[src/rtl/pipe_stage_reg_pkg.sv]
// Shared pipeline-stage definitions: write-back select encoding, the control
// payload carried alongside each beat, and its idle/bubble value.
package pipe_stage_reg_pkg;

    typedef enum logic [1:0] {
        WB_NONE = 2'd0,
        WB_ALU  = 2'd1,
        WB_MEM  = 2'd2,
        WB_PC4  = 2'd3
    } wb_sel_e;

    typedef struct packed {
        logic    reg_write;
        logic    mem_write;
        wb_sel_e wb_sel;
    } stage_ctrl_t;

    localparam int PSR_CTRL_W = $bits(stage_ctrl_t);

    // A bubble must never write anything back.
    localparam stage_ctrl_t CTRL_NOP = '{reg_write: 1'b0, mem_write: 1'b0, wb_sel: WB_NONE};
    localparam logic [PSR_CTRL_W-1:0] PSR_CTRL_RST = CTRL_NOP;

    function automatic logic [1:0] occ_count(input logic main_valid, input logic skid_valid);
        return {1'b0, main_valid} + {1'b0, skid_valid};
    endfunction

endpackage

[src/rtl/pipe_stage_reg_skid.sv]
// Two-entry skid buffer: head ("main") entry drives the output, the skid entry
// catches the one beat that can arrive while in_ready is registered low-late.
module pipe_skid_buf
    import pipe_stage_reg_pkg::*;
#(
    parameter int DATA_W = 32,
    parameter int CTRL_W = PSR_CTRL_W
)(
    input  logic              clk,
    input  logic              rst,
    input  logic              flush,
    input  logic              in_valid,
    output logic              in_ready,
    input  logic [DATA_W-1:0] in_data,
    input  logic [CTRL_W-1:0] in_ctrl,
    output logic              out_valid,
    input  logic              out_ready,
    output logic [DATA_W-1:0] out_data,
    output logic [CTRL_W-1:0] out_ctrl,
    output logic [1:0]        occupancy
);

    logic              main_valid_reg, main_valid_next;
    logic [DATA_W-1:0] main_data_reg,  main_data_next;
    logic [CTRL_W-1:0] main_ctrl_reg,  main_ctrl_next;
    logic              skid_valid_reg, skid_valid_next;
    logic [DATA_W-1:0] skid_data_reg,  skid_data_next;
    logic [CTRL_W-1:0] skid_ctrl_reg,  skid_ctrl_next;
    logic              in_ready_reg,   in_ready_next;
    logic              push;
    logic              pop;

    assign push = in_valid && in_ready_reg;
    assign pop  = main_valid_reg && out_ready;

    always_comb begin
        main_valid_next = main_valid_reg;
        main_data_next  = main_data_reg;
        main_ctrl_next  = main_ctrl_reg;
        skid_valid_next = skid_valid_reg;
        skid_data_next  = skid_data_reg;
        skid_ctrl_next  = skid_ctrl_reg;
        if (flush) begin
            main_valid_next = 1'b0;
            skid_valid_next = 1'b0;
        end else if (pop && skid_valid_reg) begin
            // in_ready is low while the skid entry is full, so no push here
            main_data_next  = skid_data_reg;
            main_ctrl_next  = skid_ctrl_reg;
            skid_valid_next = 1'b0;
        end else if (pop) begin
            main_valid_next = push;
            if (push) begin
                main_data_next = in_data;
                main_ctrl_next = in_ctrl;
            end
        end else if (push) begin
            if (!main_valid_reg) begin
                main_valid_next = 1'b1;
                main_data_next  = in_data;
                main_ctrl_next  = in_ctrl;
            end else begin
                skid_valid_next = 1'b1;
                skid_data_next  = in_data;
                skid_ctrl_next  = in_ctrl;
            end
        end
        // Skid is only ever full alongside main, so "room left" is just !skid.
        in_ready_next = !skid_valid_next;
    end

    always_ff @(posedge clk) begin
        if (rst) begin
            main_valid_reg <= 1'b0;
            main_data_reg  <= '0;
            main_ctrl_reg  <= '0;
            skid_valid_reg <= 1'b0;
            skid_data_reg  <= '0;
            skid_ctrl_reg  <= '0;
            in_ready_reg   <= 1'b1;
        end else begin
            main_valid_reg <= main_valid_next;
            main_data_reg  <= main_data_next;
            main_ctrl_reg  <= main_ctrl_next;
            skid_valid_reg <= skid_valid_next;
            skid_data_reg  <= skid_data_next;
            skid_ctrl_reg  <= skid_ctrl_next;
            in_ready_reg   <= in_ready_next;
        end
    end

    assign in_ready  = in_ready_reg;
    assign out_valid = main_valid_reg;
    assign out_data  = main_data_reg;
    assign out_ctrl  = main_ctrl_reg;
    assign occupancy = occ_count(main_valid_reg, skid_valid_reg);

endmodule

[src/rtl/pipe_stage_reg.sv]
// Valid/ready pipeline stage register with flush, optional skid buffer and a
// saturating downstream-bubble counter.
module pipe_stage_reg
    import pipe_stage_reg_pkg::*;
#(
    parameter int                DATA_W   = 32,
    parameter int                CTRL_W   = PSR_CTRL_W,
    parameter logic [CTRL_W-1:0] CTRL_RST = CTRL_W'(PSR_CTRL_RST),
    parameter int                SKID     = 0
)(
    input  logic              clk,
    input  logic              rst,
    input  logic              in_valid,
    output logic              in_ready,
    input  logic [DATA_W-1:0] in_data,
    input  logic [CTRL_W-1:0] in_ctrl,
    output logic              out_valid,
    input  logic              out_ready,
    output logic [DATA_W-1:0] out_data,
    output logic [CTRL_W-1:0] out_ctrl,
    input  logic              flush,
    output logic [1:0]        occupancy,
    output logic [15:0]       bubble_cnt
);

    logic              head_valid;
    logic [DATA_W-1:0] head_data;
    logic [CTRL_W-1:0] head_ctrl;
    logic [15:0]       bubble_reg;

    if (SKID == 1) begin : g_skid
        pipe_skid_buf #(
            .DATA_W (DATA_W),
            .CTRL_W (CTRL_W)
        ) u_skid (
            .clk       (clk),
            .rst       (rst),
            .flush     (flush),
            .in_valid  (in_valid),
            .in_ready  (in_ready),
            .in_data   (in_data),
            .in_ctrl   (in_ctrl),
            .out_valid (head_valid),
            .out_ready (out_ready),
            .out_data  (head_data),
            .out_ctrl  (head_ctrl),
            .occupancy (occupancy)
        );
    end else begin : g_single
        logic              valid_reg;
        logic [DATA_W-1:0] data_reg;
        logic [CTRL_W-1:0] ctrl_reg;
        logic              accept;

        assign in_ready = !valid_reg || out_ready;
        assign accept   = in_valid && in_ready;

        always_ff @(posedge clk) begin
            if (rst) begin
                valid_reg <= 1'b0;
                data_reg  <= '0;
                ctrl_reg  <= CTRL_RST;
            end else if (flush) begin
                valid_reg <= 1'b0;
            end else if (accept) begin
                valid_reg <= 1'b1;
                data_reg  <= in_data;
                ctrl_reg  <= in_ctrl;
            end else if (out_ready) begin
                valid_reg <= 1'b0;
            end
        end

        assign head_valid = valid_reg;
        assign head_data  = data_reg;
        assign head_ctrl  = ctrl_reg;
        assign occupancy  = {1'b0, valid_reg};
    end

    // Bubbles survive flush: they measure downstream starvation over the whole run.
    always_ff @(posedge clk) begin
        if (rst) begin
            bubble_reg <= '0;
        end else if (!head_valid && out_ready && bubble_reg != 16'hFFFF) begin
            bubble_reg <= bubble_reg + 16'd1;
        end
    end

    assign out_valid  = head_valid;
    assign out_data   = head_data;
    assign out_ctrl   = head_valid ? head_ctrl : CTRL_RST;
    assign bubble_cnt = bubble_reg;

endmodule

[config.mk]
export PLATFORM = ihp-sg13g2
export DESIGN_NAME = pipe_stage_reg
export DESIGN_NICKNAME = d
export VERILOG_FILES = /design/src/rtl/pipe_stage_reg_pkg.sv /design/src/rtl/pipe_stage_reg_skid.sv /design/src/rtl/pipe_stage_reg.sv
export SDC_FILE = /design/constraint.sdc
export NUM_CORES = 1
export LEC_CHECK = 0
export BUFFER_PORTS_ARGS = -buffer_cell sg13g2_buf_4
export CAP_MARGIN = 25
export CORE_UTILIZATION = 50
export CTS_CLUSTER_DIAMETER = 200
export DETAILED_ROUTE_END_ITERATION = 16
export PLACE_DENSITY = 0.81
export SYNTH_ARGS = -nofsm -noshare
export SYNTH_HDL_FRONTEND = slang
export SYNTH_HIERARCHICAL = 1
export SYNTH_SLANG_ARGS = --single-unit
[constraint.sdc]
create_clock -name clk -period 1.47 [get_ports clk]
set_input_delay 0.0735 -clock clk [delete_from_list [all_inputs] [get_ports clk]]
set_output_delay 0.0735 -clock clk [all_outputs]
set_load 0.02 [all_outputs]
-- Yosys cells after proc, flatten, opt, wreduce, memory -nomap -nowiden
Cells that the tools add are included.
W data, S select, Z words.
- register bits: 53
- bits of input ports: 41
- output and inout bits: 56
- logic and storage cells: 18
- add/subtract/negate cells: 1
- equality and inequality tests: 1
- mux-type cells: 3
- bitwise operators: 1
- reductions and logical operators: 8
- operators by type and width (operator ; number):
    $add A16 B1 Y16 const B ; 1
    $ne A16 B16 Y1 const B ; 1
    $mux W4 ; 1
    $logic_and A1 B1 Y1 ; 3
    $mux W1 ; 2
    $reduce_and A2 Y1 ; 1
    $reduce_bool A2 Y1 ; 1
    $reduce_or A2 Y1 ; 1
    $logic_not A1 Y1 ; 1
    $logic_or A1 B1 Y1 ; 1
    $not A1 Y1 ; 1

-- Longest topological paths before layout
Gate-level depths: netlist of the first run.
- depth in word-level cells: 4
- mapped depth: 7
- gate-level depth less buffers: 5

-- Worst setup path after synthesis of the first run
Ideal clock, no wire load.
- path type: register -> register
- start point: reg g_single.valid_reg (netlist: out_valid)
- end point: reg g_single.data_reg[10] (netlist: out_data[10])
- setup time: 0.126 ns
- arrival time: 1.000 ns
- data required time: 1.344 ns
- setup slack: 0.344 ns
- cell stages (with the launch flop): 8
- buffers on the path: 2
- clock period less this slack: 1.126 ns
- cell sequence: dfrbpq_1 nor2b_1 inv_1 nand3b_1 buf_2 buf_1 nand2_1 a21oi_1
- cells in the longest elaborated chain, start to end: 4
- ends and longest elaborated chain (what ; line ; source):
    start: declaration ; pipe_stage_reg.sv:50 ; logic valid_reg;
    start signal: assignment ; pipe_stage_reg.sv:60 ; valid_reg <= 1'b0;
    start signal: assignment ; pipe_stage_reg.sv:64 ; valid_reg <= 1'b0;
    start signal: assignment ; pipe_stage_reg.sv:66 ; valid_reg <= 1'b1;
    $logic_not A1 Y1 ; pipe_stage_reg.sv:55 ; assign in_ready = !valid_reg || out_ready;
    $logic_or A1 B1 Y1 ; pipe_stage_reg.sv:55 ;
    net in_ready ; pipe_stage_reg.sv:14 ; output logic in_ready,
    $logic_and A1 B1 Y1 ; pipe_stage_reg.sv:56 ; assign accept = in_valid && in_ready;
    $reduce_and A2 Y1 (no source line) ; -- ;
    end signal: assignment ; pipe_stage_reg.sv:67 ; data_reg <= in_data;
    end: declaration ; pipe_stage_reg.sv:51 ; logic [DATA_W-1:0] data_reg;
The timed path passes the listed nets, and every way through them passes these cells.
A chain may end at the register's enable or synchronous reset.

-- Worst setup path in the final report of the first run
- start point: reg g_single.valid_reg (netlist: out_valid)
- end point: reg bubble_reg[10] (netlist: bubble_cnt[10])
- cells in the longest elaborated chain, start to end: 3
- ends and longest elaborated chain (what ; line ; source):
    $logic_not A1 Y1 ; pipe_stage_reg.sv:84 ; end else if (!head_valid && out_ready && bubble_reg != 16'hFFFF) begin
    $logic_and A1 B1 Y1 (2 in series) ; pipe_stage_reg.sv:84 ;
    end signal: assignment ; pipe_stage_reg.sv:85 ; bubble_reg <= bubble_reg + 16'd1;
    end: declaration ; pipe_stage_reg.sv:29 ; logic [15:0] bubble_reg;
No other way between the ends.

==> results of run 1 <==
-- worst max-delay path by stage --
stage                                        endpoint              startpoint
floorplan                   out_data[10]$_SDFFE_PP0P_  out_valid$_SDFFE_PP0P_
global placement    g_single.ctrl_reg[2]$_SDFFE_PP0P_  out_valid$_SDFFE_PP0P_
detailed placement  g_single.ctrl_reg[0]$_SDFFE_PP0P_  out_valid$_SDFFE_PP0P_
CTS                 g_single.ctrl_reg[0]$_SDFFE_PP0P_  out_valid$_SDFFE_PP0P_
global route                out_data[26]$_SDFFE_PP0P_  out_valid$_SDFFE_PP0P_
finish                    bubble_cnt[10]$_SDFFE_PP0P_  out_valid$_SDFFE_PP0P_
-- stage by stage --
step	total power [mW]	area [sq um]	util	setup slack, ns	std cells
5_1_grt	2.94	6870	0.801	0.0409	465
3_3_place_gp	2.29	6310	0.736	0.260	428
2_1_floorplan	2.15	4910	-	0.344	329
3_5_place_dp	2.29	6310	0.736	0.154	428
6_report	2.85	6870	0.801	0.185	465
4_1_cts	2.83	6570	0.766	0.122	447
-- layout by cell type (no fill, tap or decap), drive strengths merged, types with 3 or more instances in the layout --
| cell | Yosys | layout |
|---|---|---|
| buf | 18 | 126 |
| mux2 | 4 | 4 |
| dfrbpq | 53 | 53 |
| o21ai | 4 | 4 |
| inv | 9 | 12 |
| and2 | 6 | 6 |
| nor3 | 13 | 13 |
| or3 | 3 | 3 |
| nor2 | 11 | 11 |
| nor2b | 7 | 7 |
| nand2 | 74 | 74 |
| nand4 | 9 | 9 |
| and3 | 4 | 4 |
| a21oi | 46 | 46 |
| dlygate4sd3 | 0 | 25 |
| nand3 | 5 | 5 |
| tiehi | 1 | 53 |
-- layer usage --
metal   vias to the layer above  global-route usage
Metal3                       39               0.117
Metal5                        -                   0
Metal4                        0             0.00411
Metal1                     1292                   -
Metal2                     1078               0.213
-- layout make-up --
cell class	count	area, sq um
fillers	344	1710
multi-input cells	195	1730
flip-flops and latches	53	2600
tie cells	54	392
inverters	9	49.0
clock inverters	3	16.3
clock buffers	9	131
repair buffers	142	1950
-- power by group through the flow --
stage                     logic [mW]  clock network [mW]  registers, mW
final                          0.291               0.538           2.02
after global routing           0.315               0.604           2.02
after CTS                      0.257               0.554           2.02
after detailed placement       0.244                   0           2.05
after global placement         0.239                   0           2.05
after floorplan               0.0810                   0           2.07
-- cell families (layout without fill, tap and decap cells) --
kind of cell / after synthesis / after routing / share of synthesized area
AO/OA/AOI/OAI: 52 / 52 / 0.107
buffers and inverters: 27 / 163 / 0.0408
flip-flops: 53 / 53 / 0.573
multiplexers: 4 / 4 / 0.0160
other: 2 / 54 / 0.00320
AND/OR/NAND/NOR: 139 / 139 / 0.260
-- critical path, cell delays in order, from the launching register on --
cell and delay, ns:
sg13g2_dfrbpq_1 0.25, sg13g2_nor2b_1 0.22, sg13g2_nand4_1 0.32, sg13g2_nor3_1 0.19, sg13g2_mux2_1 0.20
-- what timing repair did --
action,4_1_cts,5_1_grt
gates resized for setup,0,2
hold buffers,7,18
setup endpoints to repair,0,5
hold endpoints to repair,7,18
==> run summary, run 1 <==
- **Metal3 Wirelength** 4210 um
- **clock root buffer** sg13g2_buf_4
- **clock transition at the registers of the reported paths** 0.05 ns
- **Setup TNS** 0 ns
- **via count of the first global-routing pass** 2336
- **buffer depth of the longest clock path** 2
- **Metal4 wirelength from detailed routing** 279 um
- **Post-synth top flop** sg13g2_dfrbpq_1
- **switching part of the total** 0.161
- **maxcap violations** 0
- **sequential fraction of the synthesis area** 0.573
- **Total Nets Final** 505
- **ratio of final minimum period to clock period** 0.874
- **overall die area** 16900 sq um
- **placement row count** 24
- **flip-flop count of the largest register after layout** 32
- **Hold Crit Start** in_ctrl[3]
- **average wire length per cell after detail routing** 22.7 um
- **half-perimeter wire length of the detailed placement result** 8100 um
- **uppermost layer routed** Metal4
- **max-fanout violation count** 0
- **number of vias per cell** 5.18
- **source of the worst register-to-register timing path** out_valid$_SDFFE_PP0P_
- **Hold Fails Final Rpt** 0
- **Initial DRC Count** 119
- **Critical Path Sink Type** flip-flop
- **Routed Wire Length** 10600 um
- **pwr dens** 415 nW/um^2
- **total number of yosys warnings** 3
- **Pins Over Slew Limit** 0
- **fraction of final layout cells sized beyond drive strength 1** 0.234
- **number of endpoints failing setup at the final stage** 0
- **leading post-synthesis cells by cell area** sg13g2_dfrbpq_1, sg13g2_nand2_1, sg13g2_a21oi_1
- **top cell type by total area after synthesis** sg13g2_dfrbpq_1
- **clock buffer count from CTS** 9
- **number of distinct library cells after synthesis** 26
- **Die X-Extent** 130 um
- **Logic pwr share** 0.102
- **Area growth, synth to finish** 51.6%
- **worst-case hold path end point** g_single.ctrl_reg[3]$_SDFFE_PP0P_
- **Worst Reg2Reg Path Length in Cells** 4
- **max-slew headroom at the worst pin** 0.868
- **TritonCTS clock tree** done
- **initial antenna violation count** 0
- **mean area per synthesized cell** 16.4 sq um
- **synth cell count leaders** sg13g2_nand2_1, sg13g2_dfrbpq_1, sg13g2_a21oi_1
- **Vias** 2409
- **top cell type's share of synthesized area** 0.573
- **Chip Height** 130 um
- **Int Pwr** 2.39 mW
- **maximum number of pins on one net before global-route repair** 9
- **insertion delay of the later-clocked pin in the worst-skew pair** 0.23 ns
- **highest attainable clock frequency** 779 MHz
- **final weighted congestion of routability-driven global placement** 0.532
- **total leakage power** 161 nW
- **final setup skew** 0.00323 ns
- **Post-CTS Setup Repair Bufs** 0
- **GRT Util Overall** 0.0804
- **Least-Margin Pin Slew** 0.331 ns
- **Cells after Synth** 277
- **number of cells traversed by the worst hold path** 3
- **setup repair after global routing missed its margin** false
- **WL Metal2** 6080 um
- **Seq pwr share** 0.709
- **remaining global-route overflow** 0
- **R2R Path End** bubble_cnt[10]$_SDFFE_PP0P_
- **register bit count reported by yosys** 53
- **Pre-Repair DR Iteration Count** 4
- **count of input and output buffers** 95
- **Register-to-Register Setup Slack** 0.19 ns
- **final antenna-violating net count** 0
- **critical path class** flip-flop to flip-flop
- **starting utilization of the core area** 0.528
- **Hold Crit Class** primary input to flip-flop
- **clk sink count** 53
- **Peak VDD IR** 0.00453 V
- **most used standard cell by instance count after synthesis** sg13g2_nand2_1
- **Post-route DRC** 0
- **kind of launch point of the worst setup path** flip-flop
- **required time of the critical path** 1.59 ns
- **Max Fanout on Critical Path** 8
- **first-pass GRT wire length** 15200 um
- **Arr. time, crit path** 1.40 ns
- **area of the mapped netlist** 4530 sq um
- **tapcell count** 0
- **number of levels the H-tree was split into** 3
- **Std-Cell Core Area** 8580 sq um
- **status** completed
- **I/O pin count** 97
- **crit path time final** 1.28 ns
- **Hold Slack** 0.0126 ns
- **clock share of power** 0.189
- **Sw Pwr** 0.461 mW
- **number of diodes added for antenna fixing** 0
Power figures use the tool's default switching activity.
==> run 2: changes to the inputs <==
==> constraint.sdc (replaced) <==
create_clock -name clk -period 1.2 [get_ports clk]
set_input_delay 0.06 -clock clk [delete_from_list [all_inputs] [get_ports clk]]
set_output_delay 0.06 -clock clk [all_outputs]
set_load 0.02 [all_outputs]
==> run 2 against run 1 <==
Against the previous run:
- sequential share of layout area decreased by 0.97 points
- clock power increased by 23%
- first-iteration DRC count increased by 7.6%
- sequential cell count unchanged
- combinational power increased by 31%
- sequential power increased by 23%
- via count increased by 4.6%
- global-route usage increased by 0.97 points
==> run summary, run 2 (same netlist as run 1, synthesis figures left out) <==
- **critical path class** primary input to flip-flop
- **Hold Crit Class** primary input to flip-flop
- **Max Fanout on Critical Path** 8
- **crit path time final** 1.14 ns
- **clock root buffer** sg13g2_buf_4
- **tapcell count** 0
- **via count of the first global-routing pass** 2555
- **total leakage power** 151 nW
- **Routed Wire Length** 11400 um
- **max-fanout violation count** 0
- **Hold Slack** 0.0140 ns
- **Hold Fails Final Rpt** 0
- **GRT Util Overall** 0.0901
- **Chip Height** 130 um
- **library cell contributing the largest single delay on the critical path** sg13g2_dlygate4sd3_1
- **initial antenna violation count** 0
- **Worst Reg2Reg Path Length in Cells** 4
- **TritonCTS clock tree** done
- **placement row count** 24
- **count of input and output buffers** 95
- **buffer depth of the longest clock path** 2
- **clock buffer count from CTS** 9
- **maxcap violations** 0
- **number of diodes added for antenna fixing** 0
- **Setup TNS** 0 ns
- **remaining global-route overflow** 0
- **overall die area** 16900 sq um
- **status** completed
- **critical path, cell by cell** dlygate4sd3_1 -> buf_4 -> inv_1 -> nor3_1 -> buf_2 -> buf_1 -> nand2_1 -> a21oi_1
- **fraction of final layout cells sized beyond drive strength 1** 0.236
- **clk sink count** 53
- **maximum cell stage delay along the critical path** 0.36 ns
- **final core utilization** 0.822
- **number of endpoints failing setup at the final stage** 0
- **area of combinational cells with multiple inputs** 1740 sq um
- **Peak VDD IR** 0.00716 V
- **I/O pin count** 97
- **Least-Margin Pin Slew** 0.200 ns
- **insertion delay of the later-clocked pin in the worst-skew pair** 0.23 ns
- **most common library cell in the layout ignoring fill and taps** sg13g2_buf_4
- **final setup skew** 0.00228 ns
- **final weighted congestion of routability-driven global placement** 0.534
- **flip-flop count of the largest register after layout** 32
- **number of cells traversed by the worst hold path** 3
- **Pre-Repair DR Iteration Count** 4
- **required time of the critical path** 1.30 ns
- **Die X-Extent** 130 um
- **starting utilization of the core area** 0.528
- **total power after layout** 3.52 mW
- **kind of launch point of the worst setup path** primary input
- **Arr. time, crit path** 1.24 ns
- **Pins Over Slew Limit** 0
- **maximum number of pins on one net before global-route repair** 9
- **number of levels the H-tree was split into** 3
- **number of vias per cell** 5.22
- **Area growth, synth to finish** 55.6%
- **half-perimeter wire length of the detailed placement result** 8450 um
- **Vias** 2519
- **first-pass GRT wire length** 17200 um
- **max-slew headroom at the worst pin** 0.920
- **pwr dens** 499 nW/um^2
- **highest attainable clock frequency** 878 MHz
- **Std-Cell Core Area** 8580 sq um
- **Initial DRC Count** 128
- **average wire length per cell after detail routing** 23.6 um
- **Total Nets Final** 523
- **ratio of final minimum period to clock period** 0.949
- **clock transition at the registers of the reported paths** 0.05 ns
- **final antenna-violating net count** 0
- **Critical Path Sink Type** flip-flop
- **top library cells by usage in the layout, fill and taps aside** sg13g2_buf_4, sg13g2_nand2_1, sg13g2_dfrbpq_1, sg13g2_tiehi, sg13g2_a21oi_1
- **final-layout fill cell count** 350
- **Post-route DRC** 0
- **register cell area after layout** 2600 sq um
==> run 2: cell types whose count changed in the layout (fill, tap and decap cells not counted), sizes merged <==
cell         delta
buf            +14
dlygate4sd3     +4
==> run 2: path summary, 6_finish.rpt <==
check,end,slack [ns],start
worst max register to register,bubble_cnt[10]$_SDFFE_PP0P_,0.08,bubble_cnt[1]$_SDFFE_PP0P_
worst min-delay path,out_data[29]$_SDFFE_PP0P_,0.01,in_data[29]
worst max-delay path,out_data[26]$_SDFFE_PP0P_,0.06,in_valid
worst min register to register,out_data[28]$_SDFFE_PP0P_,0.30,out_data[28]$_SDFFE_PP0P_
==> run 2: routing by layer <==
layer	wire (um)	GRT usage	vias to the layer above
Metal4	396	0.00356	0
Metal2	6720	0.253	1133
Metal3	4290	0.122	54
Metal5	0	0	-
Metal1	-	-	1332
==> run 2: worst max-delay path: cells and delay by family <==
family | cells | cell delay, ns
and+or+nand+nor | 2 | 0.25
AOI/OAI and AO/OA | 1 | 0.08
buffers and inverters | 5 | 0.84
==> run 2: where the power goes <==
group | internal [mW] | switching [mW]
logic | 0.205 | 0.176
registers | 2.45 | 0.0237
clock network | 0.285 | 0.378
==> run 2: final cells by class <==
type / count / share of cell area
Multi-Input combinational cell: 195 / 0.247
Clock inverter: 3 / 0.00232
Clock buffer: 9 / 0.0185
Inverter: 9 / 0.00695
Sequential cell: 53 / 0.368
Timing Repair Buffer: 160 / 0.302
Tie cell: 54 / 0.0556
==> run 2: through the flow <==
stage | std cells | setup WS (ns) | cell area (sq um)
2_1_floorplan | 329 | 0.0740 | 4910
3_3_place_gp | 440 | 0.109 | 6400
3_5_place_dp | 440 | 0.0565 | 6400
4_1_cts | 476 | 0.0281 | 6940
5_1_grt | 483 | -0.00872 | 7050
6_report | 483 | 0.0614 | 7050
==> run 2: what timing repair did <==
item / CTS / global route
resized for setup: 0 / 2
hold buffers: 24 / 5
setup buffers: 0 / 2
endpoints found under the setup margin: 0 / 22
hold endpoints to repair: 24 / 5
==> run 3: changes to the inputs <==
--- a/config.mk
+++ b/config.mk
@@ -7,10 +7,13 @@
 export LEC_CHECK = 0
 export BUFFER_PORTS_ARGS = -buffer_cell sg13g2_buf_4
 export CAP_MARGIN = 25
+export CORE_MARGIN = 35
 export CORE_UTILIZATION = 50
 export CTS_CLUSTER_DIAMETER = 200
 export DETAILED_ROUTE_END_ITERATION = 16
+export GPL_TIMING_DRIVEN = 0
 export PLACE_DENSITY = 0.81
+export RECOVER_POWER = 50
 export SYNTH_ARGS = -nofsm -noshare
 export SYNTH_HDL_FRONTEND = slang
 export SYNTH_HIERARCHICAL = 1
==> run 3 against run 2 <==
Against the previous run:
- die area is 61% higher
- worst setup slack worse by 0.021 ns
- register-to-register slack worse by 0.04 ns
- design area is 0.36% lower
- sequential power hardly changed
- via count is 4.2% higher
- clock-buffer cell count stayed put
- core utilization is 0.71 points lower
- first-iteration DRC count is 23% higher
- final cell count is 3.1% higher
- non-clock buffer count is 15 higher
==> run summary, run 3 (same netlist as run 1, synthesis figures left out) <==
- **status** completed
- **Metal3 Wirelength** 5300 um
- **top library cells by usage in the layout, fill and taps aside** sg13g2_nand2_1, sg13g2_buf_4, sg13g2_buf_1, sg13g2_tiehi, sg13g2_dfrbpq_1
- **Total Nets Final** 538
- **number of vias per cell** 5.27
- **maxcap violations** 0
- **buffer depth of the longest clock path** 2
- **WL Metal2** 7800 um
- **total leakage power** 153 nW
- **Hold Slack** 0.0131 ns
- **Pre-Repair DR Iteration Count** 4
- **Std-Cell Core Area** 8620 sq um
- **Chip Height** 165 um
- **Register-to-Register Setup Slack** 0.04 ns
- **overall die area** 27300 sq um
- **count of input and output buffers** 95
- **fraction of final layout cells sized beyond drive strength 1** 0.191
- **starting utilization of the core area** 0.525
- **final setup skew** 0.00393 ns
- **I/O pin count** 97
- **Metal4 wirelength from detailed routing** 503 um
- **Hold Fails Final Rpt** 0
- **flip-flop count of the largest register after layout** 32
- **maximum number of pins on one net before global-route repair** 9
- **number of endpoints failing setup at the final stage** 0
- **max-fanout violation count** 0
- **via count of the first global-routing pass** 2530
- **Hold Crit Class** primary input to flip-flop
- **setup ws final** 0.0405 ns
- **R2R Path End** bubble_cnt[11]$_SDFFE_PP0P_
- **Area growth, synth to finish** 55.1%
- **worst setup slack before clock tree synthesis** -0.265 ns
- **ratio of final minimum period to clock period** 0.966
- **Critical Path Sink Type** flip-flop
- **final core utilization** 0.815
- **TritonCTS clock tree** done
- **tapcell count** 0
- **first-pass GRT wire length** 19300 um
- **Least-Margin Pin Slew** 0.237 ns
- **Worst Reg2Reg Path Length in Cells** 5
- **Hold Crit Start** in_data[2]
- **GRT Util Overall** 0.0660
- **number of levels the H-tree was split into** 3
- **initial antenna violation count** 0
- **critical path class** flip-flop to flip-flop
- **final antenna-violating net count** 0
- **insertion delay of the later-clocked pin in the worst-skew pair** 0.23 ns
- **source of the worst register-to-register timing path** bubble_cnt[5]$_SDFFE_PP0P_
- **total power after layout** 3.53 mW
- **final weighted congestion of routability-driven global placement** 0.543
- **clk sink count** 53
- **Pins Over Slew Limit** 0
- **clock root buffer** sg13g2_buf_4
- **number of diodes added for antenna fixing** 0
- **Post-route DRC** 0
- **pwr dens** 502 nW/um^2
- **Die X-Extent** 165 um
- **register cell area after layout** 2610 sq um
- **area of combinational cells with multiple inputs** 1760 sq um
- **max-slew headroom at the worst pin** 0.906
- **kind of launch point of the worst setup path** flip-flop
- **half-perimeter wire length of the detailed placement result** 10100 um
- **clock transition at the registers of the reported paths** 0.05 ns
- **Peak VDD IR** 0.00736 V
- **crit path time final** 1.16 ns
- **average wire length per cell after detail routing** 27.3 um
- **crit path from** bubble_cnt[5]$_SDFFE_PP0P_
- **final-layout fill cell count** 343
- **remaining global-route overflow** 0
- **highest attainable clock frequency** 862 MHz
- **placement row count** 24
- **Max Fanout on Critical Path** 6
- **Vias** 2626
- **most common library cell in the layout ignoring fill and taps** sg13g2_nand2_1
- **clock buffer count from CTS** 9
- **worst setup path end** bubble_cnt[11]$_SDFFE_PP0P_
- **required time of the critical path** 1.31 ns
- **Arr. time, crit path** 1.27 ns
- **Initial DRC Count** 157
- **Routed Wire Length** 13600 um
run 3: changes by cell type in the layout (fill, tap and decap cells not counted), moves of 5 or more:
cell / previous run / this run
sg13g2_buf_1: 31 / 68
sg13g2_buf_4: 105 / 71
sg13g2_dfrbpq_1: 53 / 47
sg13g2_dfrbpq_2: 0 / 6
sg13g2_dlygate4sd3_1: 29 / 35
sg13g2_buf_2: 4 / 9
run 3: metrics by stage:
stage	TNS (ns)	instance area, sq um	std cells
final	0	7030	498
after global routing	-0.0441	7030	498
after floorplan	0	4910	329
after CTS	0	7200	488
after detailed placement	-6.47	6400	439
after global placement	-0.0871	6290	424
run 3: final cells by class:
class	count	share of cell area
clock buffer	9	0.0186
inverter	9	0.00697
sequential	53	0.371
multi-input combinational	195	0.251
buffer	18	0.0214
tie	54	0.0558
clock inverter	3	0.00232
timing repair buffer	157	0.273
run 3: what timing repair did:
action,4_1_cts,5_1_grt
setup buffers,3,9
gates resized for setup,19,17
pin swaps,2,7
endpoints found under the setup margin,39,36
hold buffers,34,1
endpoints found under the hold margin,34,1
run 3: routing by layer:
layer / vias up / share of wire / GRT usage
Metal2: 1186 / 0.57 / 0.183
Metal1: 1361 / - / -
Metal4: 0 / 0.037 / 0.00166
Metal5: - / 0 / 0
Metal3: 79 / 0.39 / 0.0902
run 3: power by group:
part | total (mW) | internal [mW] | switching, mW
clock | 0.664 | 0.284 | 0.380
sequential | 2.48 | 2.45 | 0.0218
combinational | 0.386 | 0.201 | 0.186
run 3: worst min path at each step:
stage                                to  slack [ns]  depth (start not counted)
2_1_floorplan    out_valid$_SDFFE_PP0P_        0.12                          1
3_3_place_gp     out_valid$_SDFFE_PP0P_        0.20                          2
3_5_place_dp     out_valid$_SDFFE_PP0P_        0.21                          2
4_1_cts        out_data[3]$_SDFFE_PP0P_       0.001                          3
5_1_grt        out_data[2]$_SDFFE_PP0P_       0.004                          3
6_report       out_data[2]$_SDFFE_PP0P_        0.01                          3
run 3: worst max-delay path: stages (launching register included):
cell and delay (ns):
sg13g2_dfrbpq_1 0.24, sg13g2_nand4_1 0.19, sg13g2_buf_2 0.15, sg13g2_o21ai_1 0.21, sg13g2_nor3_1 0.10, sg13g2_mux2_1 0.14
